--- src/rtl/cla_multiword_adder_pkg.sv ---
// Shared definitions for the multi-word carry-lookahead adder: limb width,
// controller state encoding and the 4-bit lookahead carry helper.
package cla_multiword_adder_pkg;

  localparam int CLA_LIMB_W = 16;

  // Controller states. Only three of the four encodings are used; the
  // controller sends the spare one back to IDLE.
  typedef enum logic [1:0] {
    ST_IDLE = 2'd0,
    ST_RUN  = 2'd1,
    ST_DONE = 2'd2
  } state_t;

  // Fully expanded 4-bit lookahead. c[0] is the incoming carry; c[4] is the
  // carry out of the group. When c0 is 0, c[4] is the group generate.
  function automatic logic [4:0] cla_lookahead4(input logic [3:0] g,
                                                input logic [3:0] p,
                                                input logic       c0);
    logic [4:0] c;
    c[0] = c0;
    c[1] = g[0] | (p[0] & c0);
    c[2] = g[1] | (p[1] & g[0]) | (p[1] & p[0] & c0);
    c[3] = g[2] | (p[2] & g[1]) | (p[2] & p[1] & g[0])
         | (p[2] & p[1] & p[0] & c0);
    c[4] = g[3] | (p[3] & g[2]) | (p[3] & p[2] & g[1])
         | (p[3] & p[2] & p[1] & g[0]) | (p[3] & p[2] & p[1] & p[0] & c0);
    return c;
  endfunction

endpackage

--- src/rtl/cla_adder16.sv ---
// 16-bit two-level carry-lookahead adder: four 4-bit groups, with group
// generate/propagate combined by a second lookahead stage. Purely combinational.
module cla_adder16
  import cla_multiword_adder_pkg::*;
(
  output logic [15:0] sum,
  output logic        carry_out,
  input  logic [15:0] a,
  input  logic [15:0] b,
  input  logic        carry_in
);

  logic [15:0] w_g;
  logic [15:0] w_p;
  logic [15:0] w_c;
  logic [3:0]  w_bg;
  logic [3:0]  w_bp;
  logic [4:0]  w_bc;

  // Bit generate/propagate, group lookahead, then per-bit carries and sum.
  always_comb begin
    logic [4:0] t;
    // NOTE: every variable here is assigned before any conditional use, so the
    // block stays purely combinational and no latch is inferred.
    t    = '0;
    w_g  = a & b;
    w_p  = a ^ b;
    w_bg = '0;
    w_bp = '0;
    w_c  = '0;
    for (int k = 0; k < 4; k++) begin
      t       = cla_lookahead4(w_g[4*k +: 4], w_p[4*k +: 4], 1'b0);
      w_bg[k] = t[4];
      w_bp[k] = &w_p[4*k +: 4];
    end
    w_bc = cla_lookahead4(w_bg, w_bp, carry_in);
    for (int k = 0; k < 4; k++) begin
      t              = cla_lookahead4(w_g[4*k +: 4], w_p[4*k +: 4], w_bc[k]);
      w_c[4*k +: 4]  = t[3:0];
    end
    sum       = w_p ^ w_c;
    carry_out = w_bc[4];
  end

endmodule

--- src/rtl/cla_multiword_adder.sv ---
// Sequential wide adder: one cla_adder16 is reused across WORDS limbs, LSB
// limb first, with the inter-limb carry held in a register. Valid/ready
// handshakes on the operand and result sides; one transaction at a time.
module cla_multiword_adder
  import cla_multiword_adder_pkg::*;
#(
  parameter int WORDS = 4,
  parameter int IDXW  = 4
) (
  input  logic                        clk,
  input  logic                        rst_n,
  input  logic                        in_valid,
  output logic                        in_ready,
  input  logic [CLA_LIMB_W*WORDS-1:0] a,
  input  logic [CLA_LIMB_W*WORDS-1:0] b,
  input  logic                        carry_in,
  output logic                        out_valid,
  input  logic                        out_ready,
  output logic [CLA_LIMB_W*WORDS-1:0] sum,
  output logic                        carry_out,
  output logic                        busy
);

  localparam int              W        = CLA_LIMB_W * WORDS;
  localparam int              LIMB_LSB = $clog2(CLA_LIMB_W);
  localparam logic [IDXW-1:0] LAST_IDX = IDXW'(WORDS - 1);

  state_t                   r_state;
  state_t                   w_state_next;
  logic [IDXW-1:0]          r_idx;
  logic                     r_carry;
  logic [W-1:0]             r_a;
  logic [W-1:0]             r_b;
  logic [W-1:0]             r_sum;
  logic                     r_carry_out;

  logic [IDXW+LIMB_LSB-1:0] w_base;
  logic [CLA_LIMB_W-1:0]    w_limb_a;
  logic [CLA_LIMB_W-1:0]    w_limb_b;
  logic [CLA_LIMB_W-1:0]    w_limb_sum;
  logic                     w_limb_cout;
  logic                     w_accept;
  logic                     w_retire;
  logic                     w_last;

  assign in_ready  = (r_state == ST_IDLE);
  assign out_valid = (r_state == ST_DONE);
  assign busy      = (r_state == ST_RUN) || (r_state == ST_DONE);
  assign sum       = r_sum;
  assign carry_out = r_carry_out;

  assign w_accept  = in_valid && in_ready;
  assign w_retire  = out_valid && out_ready;
  assign w_last    = (r_idx == LAST_IDX);

  // Bit offset of the current limb; limbs are a power-of-two wide.
  assign w_base    = {r_idx, {LIMB_LSB{1'b0}}};
  assign w_limb_a  = r_a[w_base +: CLA_LIMB_W];
  assign w_limb_b  = r_b[w_base +: CLA_LIMB_W];

  cla_adder16 u_cla_adder16 (
    .sum       (w_limb_sum),
    .carry_out (w_limb_cout),
    .a         (w_limb_a),
    .b         (w_limb_b),
    .carry_in  (r_carry)
  );

  // Controller state register.
  always_ff @(posedge clk or negedge rst_n) begin
    // NOTE: clocked state uses non-blocking assignments so every register
    // samples pre-edge values, independent of block evaluation order.
    if (!rst_n) r_state <= ST_IDLE;
    else        r_state <= w_state_next;
  end

  // Next-state logic: accept in IDLE, one limb per cycle in RUN, hold in DONE.
  always_comb begin
    w_state_next = r_state;
    unique case (r_state)
      ST_IDLE: if (w_accept) w_state_next = ST_RUN;
      ST_RUN:  if (w_last)   w_state_next = ST_DONE;
      ST_DONE: if (w_retire) w_state_next = ST_IDLE;
      default:               w_state_next = ST_IDLE;
    endcase
  end

  // Datapath: operand capture, per-limb sum write-back and carry chaining.
  always_ff @(posedge clk or negedge rst_n) begin
    if (!rst_n) begin
      // NOTE: operand and result registers are cleared too, so an aborted
      // transaction leaves no stale sum or carry visible after reset.
      r_idx       <= '0;
      r_carry     <= 1'b0;
      r_a         <= '0;
      r_b         <= '0;
      r_sum       <= '0;
      r_carry_out <= 1'b0;
    end else begin
      case (r_state)
        ST_IDLE: begin
          if (w_accept) begin
            r_a     <= a;
            r_b     <= b;
            r_carry <= carry_in;
            r_idx   <= '0;
          end
        end
        ST_RUN: begin
          r_sum[w_base +: CLA_LIMB_W] <= w_limb_sum;
          r_carry                     <= w_limb_cout;
          r_idx                       <= r_idx + IDXW'(1);
          if (w_last) r_carry_out <= w_limb_cout;
        end
        default: ;
      endcase
    end
  end

endmodule

--- config.mk ---
export PLATFORM = asap7
export DESIGN_NAME = cla_multiword_adder
export DESIGN_NICKNAME = d
export VERILOG_FILES = /design/src/rtl/cla_multiword_adder_pkg.sv /design/src/rtl/cla_adder16.sv /design/src/rtl/cla_multiword_adder.sv
export SDC_FILE = /design/constraint.sdc
export NUM_CORES = 1
export LEC_CHECK = 0
export BUFFER_PORTS_ARGS = -buffer_cell BUFx2_ASAP7_75t_R
export CAP_MARGIN = 20
export CORE_AREA = 1.5 1.5 21.2 21.4
export CORNER = BC
export DETAILED_ROUTE_END_ITERATION = 8
export DIE_AREA = 0 0 22.7 22.9
export PLACE_DENSITY = 0.68
export SYNTH_ARGS = -nofsm -noshare
export SYNTH_HDL_FRONTEND = slang
export SYNTH_HIERARCHICAL = 1
export SYNTH_MINIMUM_KEEP_SIZE = 0
export SYNTH_SLANG_ARGS = --single-unit
export TNS_END_PERCENT = 5
--- constraint.sdc ---
# times in ps, capacitances in fF
create_clock -name clk -period 350 [get_ports clk]
set_input_delay 70 -clock clk [delete_from_list [all_inputs] [get_ports clk]]
set_output_delay 70 -clock clk [all_outputs]
set_load 10 [all_outputs]
After elaboration in Yosys (flattened, before gate mapping)
Index checks and enable logic that the tools add are counted.
Word-level totals
  bits in registers: 200
  input bits: 133
  logic and storage cells: 162
Operators by class
  $add $sub $neg: 2
  equal/unequal tests: 6
  shift-type cells: 4
  mux-type cells: 9
  bitwise gates (word level): 121
  reductions and logical operators: 13
Operators by type and width (number)
  64-bit by 9-bit variable part select with 16-bit output: 2
  1-bit AND: 72
  64-bit bitwise mux: 1
  16-bit by 10-bit variable shift with 64-bit output (first input constant): 1
  16-bit by 10-bit variable part select with 64-bit output: 1
  1-bit bitwise OR: 46
  16-bit bitwise XOR: 2
  16-bit AND: 1
  4-bit AND reduction: 4
  8-bit negation with 10-bit output: 1
  4-bit one-hot mux with 2 select lines: 1
  2-bit 2-to-1 mux: 3
  2-bit one-hot mux with 3 select lines: 1
  2-bit AND reduction: 3
  4-bit by 1-bit adder with 4-bit output (second input constant): 1
  4-bit by 2-bit equality test with 1-bit output (second input constant): 1
  4-bit 2-to-1 mux: 1
  2-bit by 1-bit inequality test with 1-bit output (second input constant): 2
  3-bit AND reduction: 1
  2-bit by 1-bit equality test with 1-bit output (second input constant): 1
  2-bit equality test (second input constant): 1
  1-bit logical AND: 2
  2-bit logical NOT: 1
  2-bit inequality test (second input constant): 1
  4 further kinds: 4

Logic depth before layout (Yosys ltp)
Gate-level depths: netlist of run 1.
  word-level depth: 15
  gate-level depth with buffers: 14
  gate-level depth less buffers: 12

By module
The synthesis of run 1 kept the hierarchy.
Modules (own cells, without submodules)
  cla_multiword_adder: times used 1, cells each 987, area each 143.496 sq um
  cla_adder16: times used 1, cells each 83, area each 10.148 sq um

Worst setup path after synthesis of run 1
No wires, ideal clock.
  path kind: reg2reg
  start point: register r_idx[1]
  end point: register r_sum[12] (netlist: sum[12])
  setup time: 14.7 ps
  data arrival time: 348.9 ps
  required time: 335.3 ps
  setup slack: -13.6 ps
  stages on the path, launching flop included: 14
  buffers on the path: 3
  cell sequence: DFFASRHQNx1 BUFx2 BUFx3 BUFx2 OA211x2 OA21x2 OA21x2 AO222x2 OA22x2 AO32x1 NOR2x1 MAJx2 FAx1 OA21x2
On the way
  elaborated cells on any way between the ends: 111
  classes of those cells: add/sub (1); shift (4); mux (1); bitwise (102); reduce/logical (3)
RTL lines
  start: declaration: RTL line cla_multiword_adder.sv:30  | logic [IDXW-1:0] r_idx;
  start signal: assignment: RTL line cla_multiword_adder.sv:112  | r_idx <= r_idx + IDXW'(1);
  64-bit by 9-bit variable part select with 16-bit output *: RTL line cla_multiword_adder.sv:59  | assign w_limb_b = r_b[w_base +: CLA_LIMB_W];
  net w_limb_b[6]: RTL line cla_multiword_adder.sv:39  | logic [CLA_LIMB_W-1:0] w_limb_b;
  16-bit AND or 16-bit bitwise XOR (tied branches): RTL line cla_adder16.sv:26, cla_adder16.sv:27
  1-bit AND (on tied branches): RTL line cla_multiword_adder_pkg.sv:26, cla_multiword_adder_pkg.sv:27
  1-bit bitwise OR or 1-bit AND (tied branches) (2 in series)
  1-bit bitwise OR
  1-bit AND: RTL line cla_multiword_adder_pkg.sv:24  | c[3] = g[2] | (p[2] & g[1]) | (p[2] & p[1] & g[0])
  1-bit bitwise OR (2 in series): RTL line cla_multiword_adder_pkg.sv:24
  1-bit bitwise OR *: RTL line cla_multiword_adder_pkg.sv:25  | | (p[2] & p[1] & p[0] & c0);
  16-bit bitwise XOR *: RTL line cla_adder16.sv:41  | sum = w_p ^ w_c;
  net w_limb_sum[12]: RTL line cla_multiword_adder.sv:40  | logic [CLA_LIMB_W-1:0] w_limb_sum;
  16-bit by 10-bit variable part select with 64-bit output *: RTL line cla_multiword_adder.sv:110  | r_sum[w_base +: CLA_LIMB_W] <= w_limb_sum;
  64-bit bitwise mux *: RTL line cla_multiword_adder.sv:110
  end signal: indexed assignment: RTL line cla_multiword_adder.sv:110
  end: declaration: RTL line cla_multiword_adder.sv:34  | logic [W-1:0] r_sum;
The timed path passes the listed nets; every way through them passes the cells marked *.
A chain may end at the register's enable or synchronous reset.

Worst setup path after layout of run 1
  start point: register r_idx[1]
  end point: register r_sum[12] (netlist: sum[12])
On the way
  elaborated cells on any way between the ends: 111
  classes of those cells: add/sub (1); shift (4); mux (1); bitwise (102); reduce/logical (3)
RTL lines
  64-bit by 9-bit variable part select with 16-bit output *: RTL line cla_multiword_adder.sv:58  | assign w_limb_a = r_a[w_base +: CLA_LIMB_W];
  net w_limb_a[4]: RTL line cla_multiword_adder.sv:38  | logic [CLA_LIMB_W-1:0] w_limb_a;
  16-bit AND: RTL line cla_adder16.sv:26  | w_g = a & b;
  1-bit AND
  1-bit bitwise OR
  1-bit AND: RTL line cla_multiword_adder_pkg.sv:24
  1-bit bitwise OR (2 in series): RTL line cla_multiword_adder_pkg.sv:24
  1-bit bitwise OR *: RTL line cla_multiword_adder_pkg.sv:25
  16-bit bitwise XOR *: RTL line cla_adder16.sv:41
  net w_limb_sum[12]: RTL line cla_multiword_adder.sv:40
  16-bit by 10-bit variable part select with 64-bit output *: RTL line cla_multiword_adder.sv:110
  64-bit bitwise mux *: RTL line cla_multiword_adder.sv:110
Marked as above.

==> results.md, run 1 <==
- Relative area change from synthesis to final layout: 20.0%
- Fin. max-slew vios: 0
- Post-synthesis cell type with the largest combined area: DFFASRHQNx1_ASAP7_75t_R
- Number of fill cells in the layout: between 2,000 and 2,500
- Post-synthesis share of cell area spent on xor and xnor gates: 0.0283
- Sequential group share of total power: 0.299
- Pwr Total: ~6.4 mW
- Setup-violating endpoint count in the final report: 0
- First-pass iteration count of the detailed router: 4
- Share of the cycle needed by the critical path after routing: 0.992
- Die W: roughly 23 um
- Total GRT Usage: 0.0843
- Number of buffers added by the clock tree synthesis step: 17
- Critical Path AT: just under 400 ps
- H-tree depth: 4
- #FFs+latches synth: 200
- Gpl congestion: between 0.5 and 0.6
- Clock share of power: 0.110
- Core region area: 387 um2
- Maximum frequency from static timing analysis: 2880 MHz
- Cell area after synthesis: ~150 um2
- Net count reported at finish: 1,592
- Fraction of post-synthesis cell area in the top cell type by area: 0.493
- Yosys cell types: 33
- Mean Syn Cell Area: 0.144 um2
- Number of antenna diodes: 0
- Setup WS pre-CTS: ~2.4 ps
- Pin count of the biggest net entering global routing: 60
- Min cycle time layout: 347 ps
- Final worst-path setup slack: between 2 and 3 ps
- Cells taking the most area after synthesis: DFFASRHQNx1_ASAP7_75t_R, AO21x1_ASAP7_75t_R, NAND2x1_ASAP7_75t_R
- Cell Int Power: ~3.6 mW
- Number of core rows: 73
- Number of buffer cells added on primary ports: 200
- Number of global-route vias before repair: 9,518
- CTS Buffer Depth: 2
- Most frequently used cell type in the post-synthesis netlist: DFFASRHQNx1_ASAP7_75t_R
- Critical path required time: between 300 and 400 ps
- Top cells by instance count after synthesis: DFFASRHQNx1_ASAP7_75t_R, INVx1_ASAP7_75t_R, AO21x1_ASAP7_75t_R
- CTS Root Cell: BUFx4_ASAP7_75t_R
- Number of cell instances on the worst register-to-register path: 14
- Final WL: 3630 um
- Overflow left after global routing: 0
- Peak supply drop: 0.00906 V
- Placed wire-length estimate: about 2800 um
- Max_cap viols: 0
- Prevailing post-synth register cell: DFFASRHQNx1_ASAP7_75t_R
- Global-route wire length before repair: roughly 5500 um
- Initial cell density of the core: 0.397
- Post-synthesis compound-gate area fraction: 0.203
- Transition time of the tightest slew-check pin: 174 ps
- Class of the most critical hold timing path: primary input to async pin
- Switching power share of the total: 0.432
- Area of all placed cells without fillers: 184 um2
- ANT nets after route: 0
- Worst setup skew after layout: 5.64 ps
- Static leakage: around 89 nW
- Final Hold Violating Endpoints: 0
- Routed vias/inst: ~6.7
- Warnings from Yosys: 33
- Peak fanout along the critical path: 13
- Post-synth ARST share: 1.00
- Unrepaired setup endpoints after global routing: yes
- Simple-gate area share of the yosys netlist: 0.167
- Sw power: 2.77 mW
- Sum of negative setup slack: 0 ps
- Die Footprint: between 500 and 600 um2
- Post-route DRC violation count: 0
- Share of synthesized area occupied by flip-flops and latches: 0.493
- Main combinational cell family by area after synthesis: compound AO/OA/AOI/OAI gates
- Total number of vias: 10,762
- Num Clock Sinks: 200
- Type of the setup path with the least slack: flop to flop
- Status: finished, final reports clean
- Average wire length per cell after detail routing: approximately 2.2 um
- Power density of the placed cells: 34,700 mW/mm2
- Share of final-layout standard cells stronger than drive strength 1: 0.341
- Critical Path Sink Type: flop
- Iteration-0 DRC count of the detailed router: 387
- Synthesized-area fraction occupied by adder cells: 0.0181
- Combinational group share of total power: 0.592
- Nature of the critical path startpoint: flop
- Clock tree from TritonCTS: done
- Area of placed instances: 178 um2
- Clock network latency to the later pin of the worst-skew pair: between 60 and 70 ps
- Number of instances in the synthesized netlist: 1,070
- Worst slew margin: 0.455
- Final core area utilization: 0.476
- Floorplan die height: 22.9 um
- Post-CTS clock slew at the launch and capture registers of the worst setup and hold paths: between 15 and 20 ps
- Count of pins on the block boundary: roughly 200
==> layout make-up <==
cell class,count,area [um2],share of cell area
inverter,149,6.55,0.0355
tap,146,4.26,0.0231
tie,200,8.75,0.0475
clock buffer,20,4.07,0.0221
multi-input combinational,647,64.1,0.348
clock inverter,12,1.63,0.00886
sequential,200,75.8,0.411
timing repair buffer,240,19.2,0.104
==> cell usage in the layout, fill, tap and decap left out, types with 8 or more instances in the layout <==
master,n
BUFx10_ASAP7_75t_R,16
INVx1_ASAP7_75t_R,148
DFFASRHQNx1_ASAP7_75t_R,200
XOR2x2_ASAP7_75t_R,18
INVx5_ASAP7_75t_R,8
OA21x2_ASAP7_75t_R,102
BUFx2_ASAP7_75t_R,199
AND2x2_ASAP7_75t_R,13
NOR2x1_ASAP7_75t_R,130
OA211x2_ASAP7_75t_R,64
XNOR2x2_ASAP7_75t_R,8
AO21x1_ASAP7_75t_R,132
NAND2x1_ASAP7_75t_R,130
TIEHIx1_ASAP7_75t_R,200
BUFx6f_ASAP7_75t_R,15
BUFx3_ASAP7_75t_R,24
MAJx2_ASAP7_75t_R,15
==> power groups by stage <==
| stage | registers (mW) | logic (mW) | clock network, mW |
|---|---|---|---|
| after detailed placement | 1.93 | 3.78 | 0 |
| after global placement | 1.93 | 3.75 | 0 |
| final | 1.91 | 3.79 | 0.701 |
| after global routing | 1.94 | 3.96 | 0.732 |
| after CTS | 1.91 | 3.79 | 0.709 |
| after floorplan | 1.85 | 3.28 | 0 |
==> logic make-up after synthesis <==
kind of cell             after synthesis
AND/OR/NAND/NOR                      290
flip-flops                           200
buffers and inverters                222
other                                  1
XOR/XNOR                              27
AO/OA/AOI/OAI                        311
adder cells (fa/ha/maj)               19
==> path summary, 6_finish.rpt <==
check	startpoint	to	slack, ps
max	r_idx[1]	sum[12]	3
min	rst_n	sum[42]	13
max reg2reg	r_idx[1]	sum[12]	3
min reg2reg	r_carry	r_carry	40
max in group asynchronous	rst_n	r_a[62]	234
min in group clk	a[28]	r_a[28]	14
==> metrics by stage <==
| step | cells | hold WS, ps |
|---|---|---|
| 2_1_floorplan | 1269 | 37.4 |
| 3_3_place_gp | 1579 | 39.4 |
| 3_5_place_dp | 1579 | 39.2 |
| 4_1_cts | 1611 | 10.4 |
| 5_1_grt | 1614 | 8.86 |
| 6_report | 1614 | 12.9 |
==> state kept, by name, summed over array words and instances (netlist names) <==
name,flops
r_b,64
carry_out,1
r_idx,4
r_state,2
r_carry,1
r_a,64
sum,64
==> what timing repair did <==
action                                  in CTS  in global routing
endpoints found under the hold margin        0                  0
endpoints found under the setup margin       4                  8
gates cloned                                 0                  0
pin swaps                                    0                  1
hold buffers                                 0                  0
resized for setup                            1                  1
setup buffers                                0                  3
==> worst max-delay path: stages (launching register included) <==
cell,delay (ps)
DFFASRHQNx1_ASAP7_75t_R,46
BUFx3_ASAP7_75t_R,20
BUFx6f_ASAP7_75t_R,18
NAND2x1_ASAP7_75t_R,7
OA211x2_ASAP7_75t_R,25
OA21x2_ASAP7_75t_R,21
AO21x1_ASAP7_75t_R,19
AO222x2_ASAP7_75t_R,29
OA22x2_ASAP7_75t_R,21
AO32x1_ASAP7_75t_R,27
NOR2x1_ASAP7_75t_R,13
MAJx2_ASAP7_75t_R,21
FAx1_ASAP7_75t_R,28
BUFx3_ASAP7_75t_R,19
OA21x2_ASAP7_75t_R,15
==> routing by layer <==
| metal | share of wire | global-route usage | vias to the layer above | wire length (um) |
|---|---|---|---|---|
| M1 | - | - | 3989 | - |
| M5 | 0.043 | 0.0286 | 0 | 156 |
| M2 | 0.40 | 0.211 | 5910 | 1450 |
| M3 | 0.45 | 0.150 | 737 | 1620 |
| M7 | 0 | 0 | - | 0 |
| M4 | 0.11 | 0.0289 | 126 | 407 |
| M6 | 0 | 0 | 0 | 0 |
Power figures use the tool's default switching activity.
==> inputs of run 2 (changes only) <==
--- a/config.mk
+++ b/config.mk
@@ -5,13 +5,14 @@
 export SDC_FILE = /design/constraint.sdc
 export NUM_CORES = 1
 export LEC_CHECK = 0
+export ABC_AREA = 1
 export BUFFER_PORTS_ARGS = -buffer_cell BUFx2_ASAP7_75t_R
 export CAP_MARGIN = 20
-export CORE_AREA = 1.5 1.5 21.2 21.4
+export CORE_AREA = 1.5 1.5 22 22.2
 export CORNER = BC
 export DETAILED_ROUTE_END_ITERATION = 8
-export DIE_AREA = 0 0 22.7 22.9
-export PLACE_DENSITY = 0.68
+export DIE_AREA = 0 0 23.5 23.7
+export PLACE_DENSITY = 0.67
 export SYNTH_ARGS = -nofsm -noshare
 export SYNTH_HDL_FRONTEND = slang
 export SYNTH_HIERARCHICAL = 1
==> results.md, run 2 <==
- Initial cell density of the core: 0.393 (-0.00382)
- Pin count of the biggest net entering global routing: 70 (+17%)
- Relative area change from synthesis to final layout: 20.1%
- CTS Root Cell: BUFx4_ASAP7_75t_R
- Max_cap viols: 0 (unchanged)
- Status: finished, final reports clean
- Share of the cycle needed by the critical path after routing: 0.977 (-0.0149)
- Critical Path AT: 393 ps (-4 ps)
- Share of synthesized area occupied by flip-flops and latches: 0.460 (-0.0338)
- Most frequent cells in the layout: INVx1_ASAP7_75t_R, BUFx2_ASAP7_75t_R, DFFASRHQNx1_ASAP7_75t_R, TIEHIx1_ASAP7_75t_R, NOR2x1_ASAP7_75t_R
- CTS Buffer Depth: 2 (unchanged)
- Number of antenna diodes: 0 (unchanged)
- Worst slew margin: 0.545 (+0.0892)
- Cells taking the most area after synthesis: DFFASRHQNx1_ASAP7_75t_R, AOI21x1_ASAP7_75t_R, NOR2x1_ASAP7_75t_R
- Most frequently used cell type in the post-synthesis netlist: INVx1_ASAP7_75t_R
- Yosys cell types: 32 (-3.0%)
- H-tree depth: 4 (unchanged)
- Warnings from Yosys: 33 (unchanged)
- Post-route DRC violation count: 0 (unchanged)
- Routed length on M2: 1460 um (+0.76%)
- Fraction of post-synthesis cell area in the top cell type by area: 0.460 (-0.0338)
- Min cycle time layout: 342 ps (-5.23 ps)
- Most frequent standard cell in the layout excluding fill and tap cells: INVx1_ASAP7_75t_R
- Simple-gate area share of the yosys netlist: 0.125 (-0.0417)
- Clock tree from TritonCTS: done
- Number of core rows: 76 (+4.1%)
- Setup-violating endpoint count in the final report: 0 (unchanged)
- Placed wire-length estimate: 3050 um (+7.7%)
- Post-synthesis share of cell area spent on xor and xnor gates: 0.0305 (+0.00222)
- Top cells by instance count after synthesis: INVx1_ASAP7_75t_R, DFFASRHQNx1_ASAP7_75t_R, NOR2x1_ASAP7_75t_R
- Fin. max-slew vios: 0 (unchanged)
- Die W: 23.5 um (+3.5%)
- Iteration-0 DRC count of the detailed router: 229 (-41%)
- Critical path required time: 401 ps (about the same)
- Post-synth ARST share: 1.00 (unchanged)
- Class of the most critical hold timing path: primary input to async pin
- Peak fanout along the critical path: 14 (+1)
- Num Clock Sinks: 200 (unchanged)
- Share of final-layout standard cells stronger than drive strength 1: 0.227 (-0.114)
- Critical Path Sink Type: flop
- Routed length on M3: 1870 um (+16%)
- Post-CTS clock slew at the launch and capture registers of the worst setup and hold paths: 13 ps (-2 ps)
- Post-synthesis compound-gate area fraction: 0.271 (+0.0683)
- Average wire length per cell after detail routing: 2.19 um (-2.4%)
- Total M4 wirelength after detailed routing: 365 um (-10%)
- Unrepaired setup endpoints after global routing: yes
- Number of buffer cells added on primary ports: 200 (unchanged)
- Final WL: 3850 um (+6.2%)
- Nature of the critical path startpoint: flop
- Worst setup skew after layout: 6.26 ps (+0.623 ps)
- Routed vias/inst: 6.49 (-2.7%)
- Synthesized-area fraction occupied by adder cells: 0.00495 (-0.0132)
- Post-synthesis cell type with the largest combined area: DFFASRHQNx1_ASAP7_75t_R
- Number of buffers added by the clock tree synthesis step: 17 (unchanged)
- Number of global-route vias before repair: 10,519 (+11%)
- Hold WS: 10.9 ps (-2.03 ps)
- Mean Syn Cell Area: 0.140 um2 (-2.5%)
- Total GRT Usage: 0.0838 (-0.000478)
- Cell area after synthesis: 165 um2 (+7.4%)
- Final Hold Violating Endpoints: 0 (unchanged)
- First-pass iteration count of the detailed router: 4 (unchanged)
- Type of the setup path with the least slack: flop to flop
- Post-cts hold buffer count: 0 (unchanged)
- Global-route wire length before repair: 5910 um (+7.3%)
- #FFs+latches synth: 200 (unchanged)
- Count of pins on the block boundary: 201 (unchanged)
- Main combinational cell family by area after synthesis: compound AO/OA/AOI/OAI gates
- Transition time of the tightest slew-check pin: 146 ps (-28.5 ps)
- Overflow left after global routing: 0 (unchanged)
- Clock network latency to the later pin of the worst-skew pair: 68 ps (about the same)
- ANT nets after route: 0 (unchanged)
- Gpl congestion: 0.563 (+2.5%)
- Net count reported at finish: 1,730 (+8.7%)
- Area of placed instances: 191 um2 (+7.0%)
- Number of instances in the synthesized netlist: 1,178 (+10%)
- Prevailing post-synth register cell: DFFASRHQNx1_ASAP7_75t_R
- Total number of vias: 11,399 (+5.9%)
- Core region area: 420 um2 (+8.4%)
- Die Footprint: 557 um2 (+7.1%)
- Maximum frequency from static timing analysis: 2920 MHz (+1.5%)
- Floorplan die height: 23.7 um (+3.5%)
- Area of all placed cells without fillers: 198 um2 (+7.5%)
==> run 2: changes by cell type after synthesis, moves of 7 or more <==
cell / delta
OA211x2_ASAP7_75t_R: -64
OAI21x1_ASAP7_75t_R: +52
NAND2x1_ASAP7_75t_R: -88
NOR2x1_ASAP7_75t_R: +23
INVx1_ASAP7_75t_R: +90
MAJx2_ASAP7_75t_R: -15
AOI22x1_ASAP7_75t_R: +65
AOI21x1_ASAP7_75t_R: +139
INVx2_ASAP7_75t_R: +7
OA21x2_ASAP7_75t_R: -97
==> run 2: stage by stage <==
stage / util / std cells / setup WS (ps) / setup TNS (ps)
after floorplan: - / 1377 / 0.503 / 0
after global placement: 0.454 / 1702 / -2.90 / -8.55
after detailed placement: 0.454 / 1703 / -3.08 / -9.18
after CTS: 0.466 / 1735 / -1.01 / -1.01
after global routing: 0.472 / 1757 / -2.35 / -8.85
final: 0.472 / 1757 / 7.88 / 0
==> run 2: final cells by class <==
| cell class | instances | area (um2) |
|---|---|---|
| clock buffers | 22 | 3.99 |
| clock inverters | 9 | 0.802 |
| fillers | 2262 | 222 |
| inverters | 247 | 11.0 |
| multi-input cells | 662 | 71.6 |
| flip-flops and latches | 200 | 75.8 |
| well taps | 152 | 4.43 |
| tie cells | 200 | 8.75 |
| repair buffers | 265 | 21.7 |
==> run 2: kinds of logic after synthesis <==
group,count (synthesis)
xor gates and xnor gates,31
other,1
and+or+nand+nor,225
adders and majority gates,4
AOI/OAI and AO/OA,402
buffers and inverters,315
DFF,200
==> run 2: worst paths after layout <==
path                          start      end  slack (ps)  depth (start not counted)
min in group clk              a[13]  r_a[13]          12                          2
max in group asynchronous     rst_n  sum[32]         249                          2
setup reg to reg           r_idx[0]  sum[52]           8                         13
hold reg to reg             sum[23]  sum[23]          46                          3
setup / recovery           r_idx[0]  sum[52]           8                         13
hold / removal                rst_n   r_b[3]          11                          1
==> run 2: what timing repair did <==
action / 4_1_cts / 5_1_grt
setup endpoints to repair: 8 / 19
gates resized for setup: 2 / 7
pin swaps: 3 / 26
setup buffers: 1 / 22
==> run 2: worst max-delay path, cell delays in order (launching register included) <==
cell                     delay (ps)
DFFASRHQNx1_ASAP7_75t_R          52
INVx2_ASAP7_75t_R                19
NOR2x2_ASAP7_75t_R               16
BUFx12f_ASAP7_75t_R              19
BUFx6f_ASAP7_75t_R               19
AOI22x1_ASAP7_75t_R              11
AOI21x1_ASAP7_75t_R              16
BUFx3_ASAP7_75t_R                19
AOI22x1_ASAP7_75t_R              11
AOI21x1_ASAP7_75t_R              14
AOI21x1_ASAP7_75t_R              19
FAx1_ASAP7_75t_R                 59
OAI21x1_ASAP7_75t_R              27
AOI21x1_ASAP7_75t_R              14
==> run 2: layer usage <==
metal | global-route usage | vias to the layer above | part of all wire
M7 | 0 | - | 0
M6 | 0 | 0 | 0
M5 | 0.0278 | 0 | 0.040
M4 | 0.0275 | 121 | 0.095
M3 | 0.166 | 617 | 0.49
M2 | 0.189 | 6339 | 0.38
M1 | - | 4322 | -
Power of run 2 is left out: the tool's default activity adds up to more than one toggle a clock period on the data nets, which glitch-free logic cannot reach.
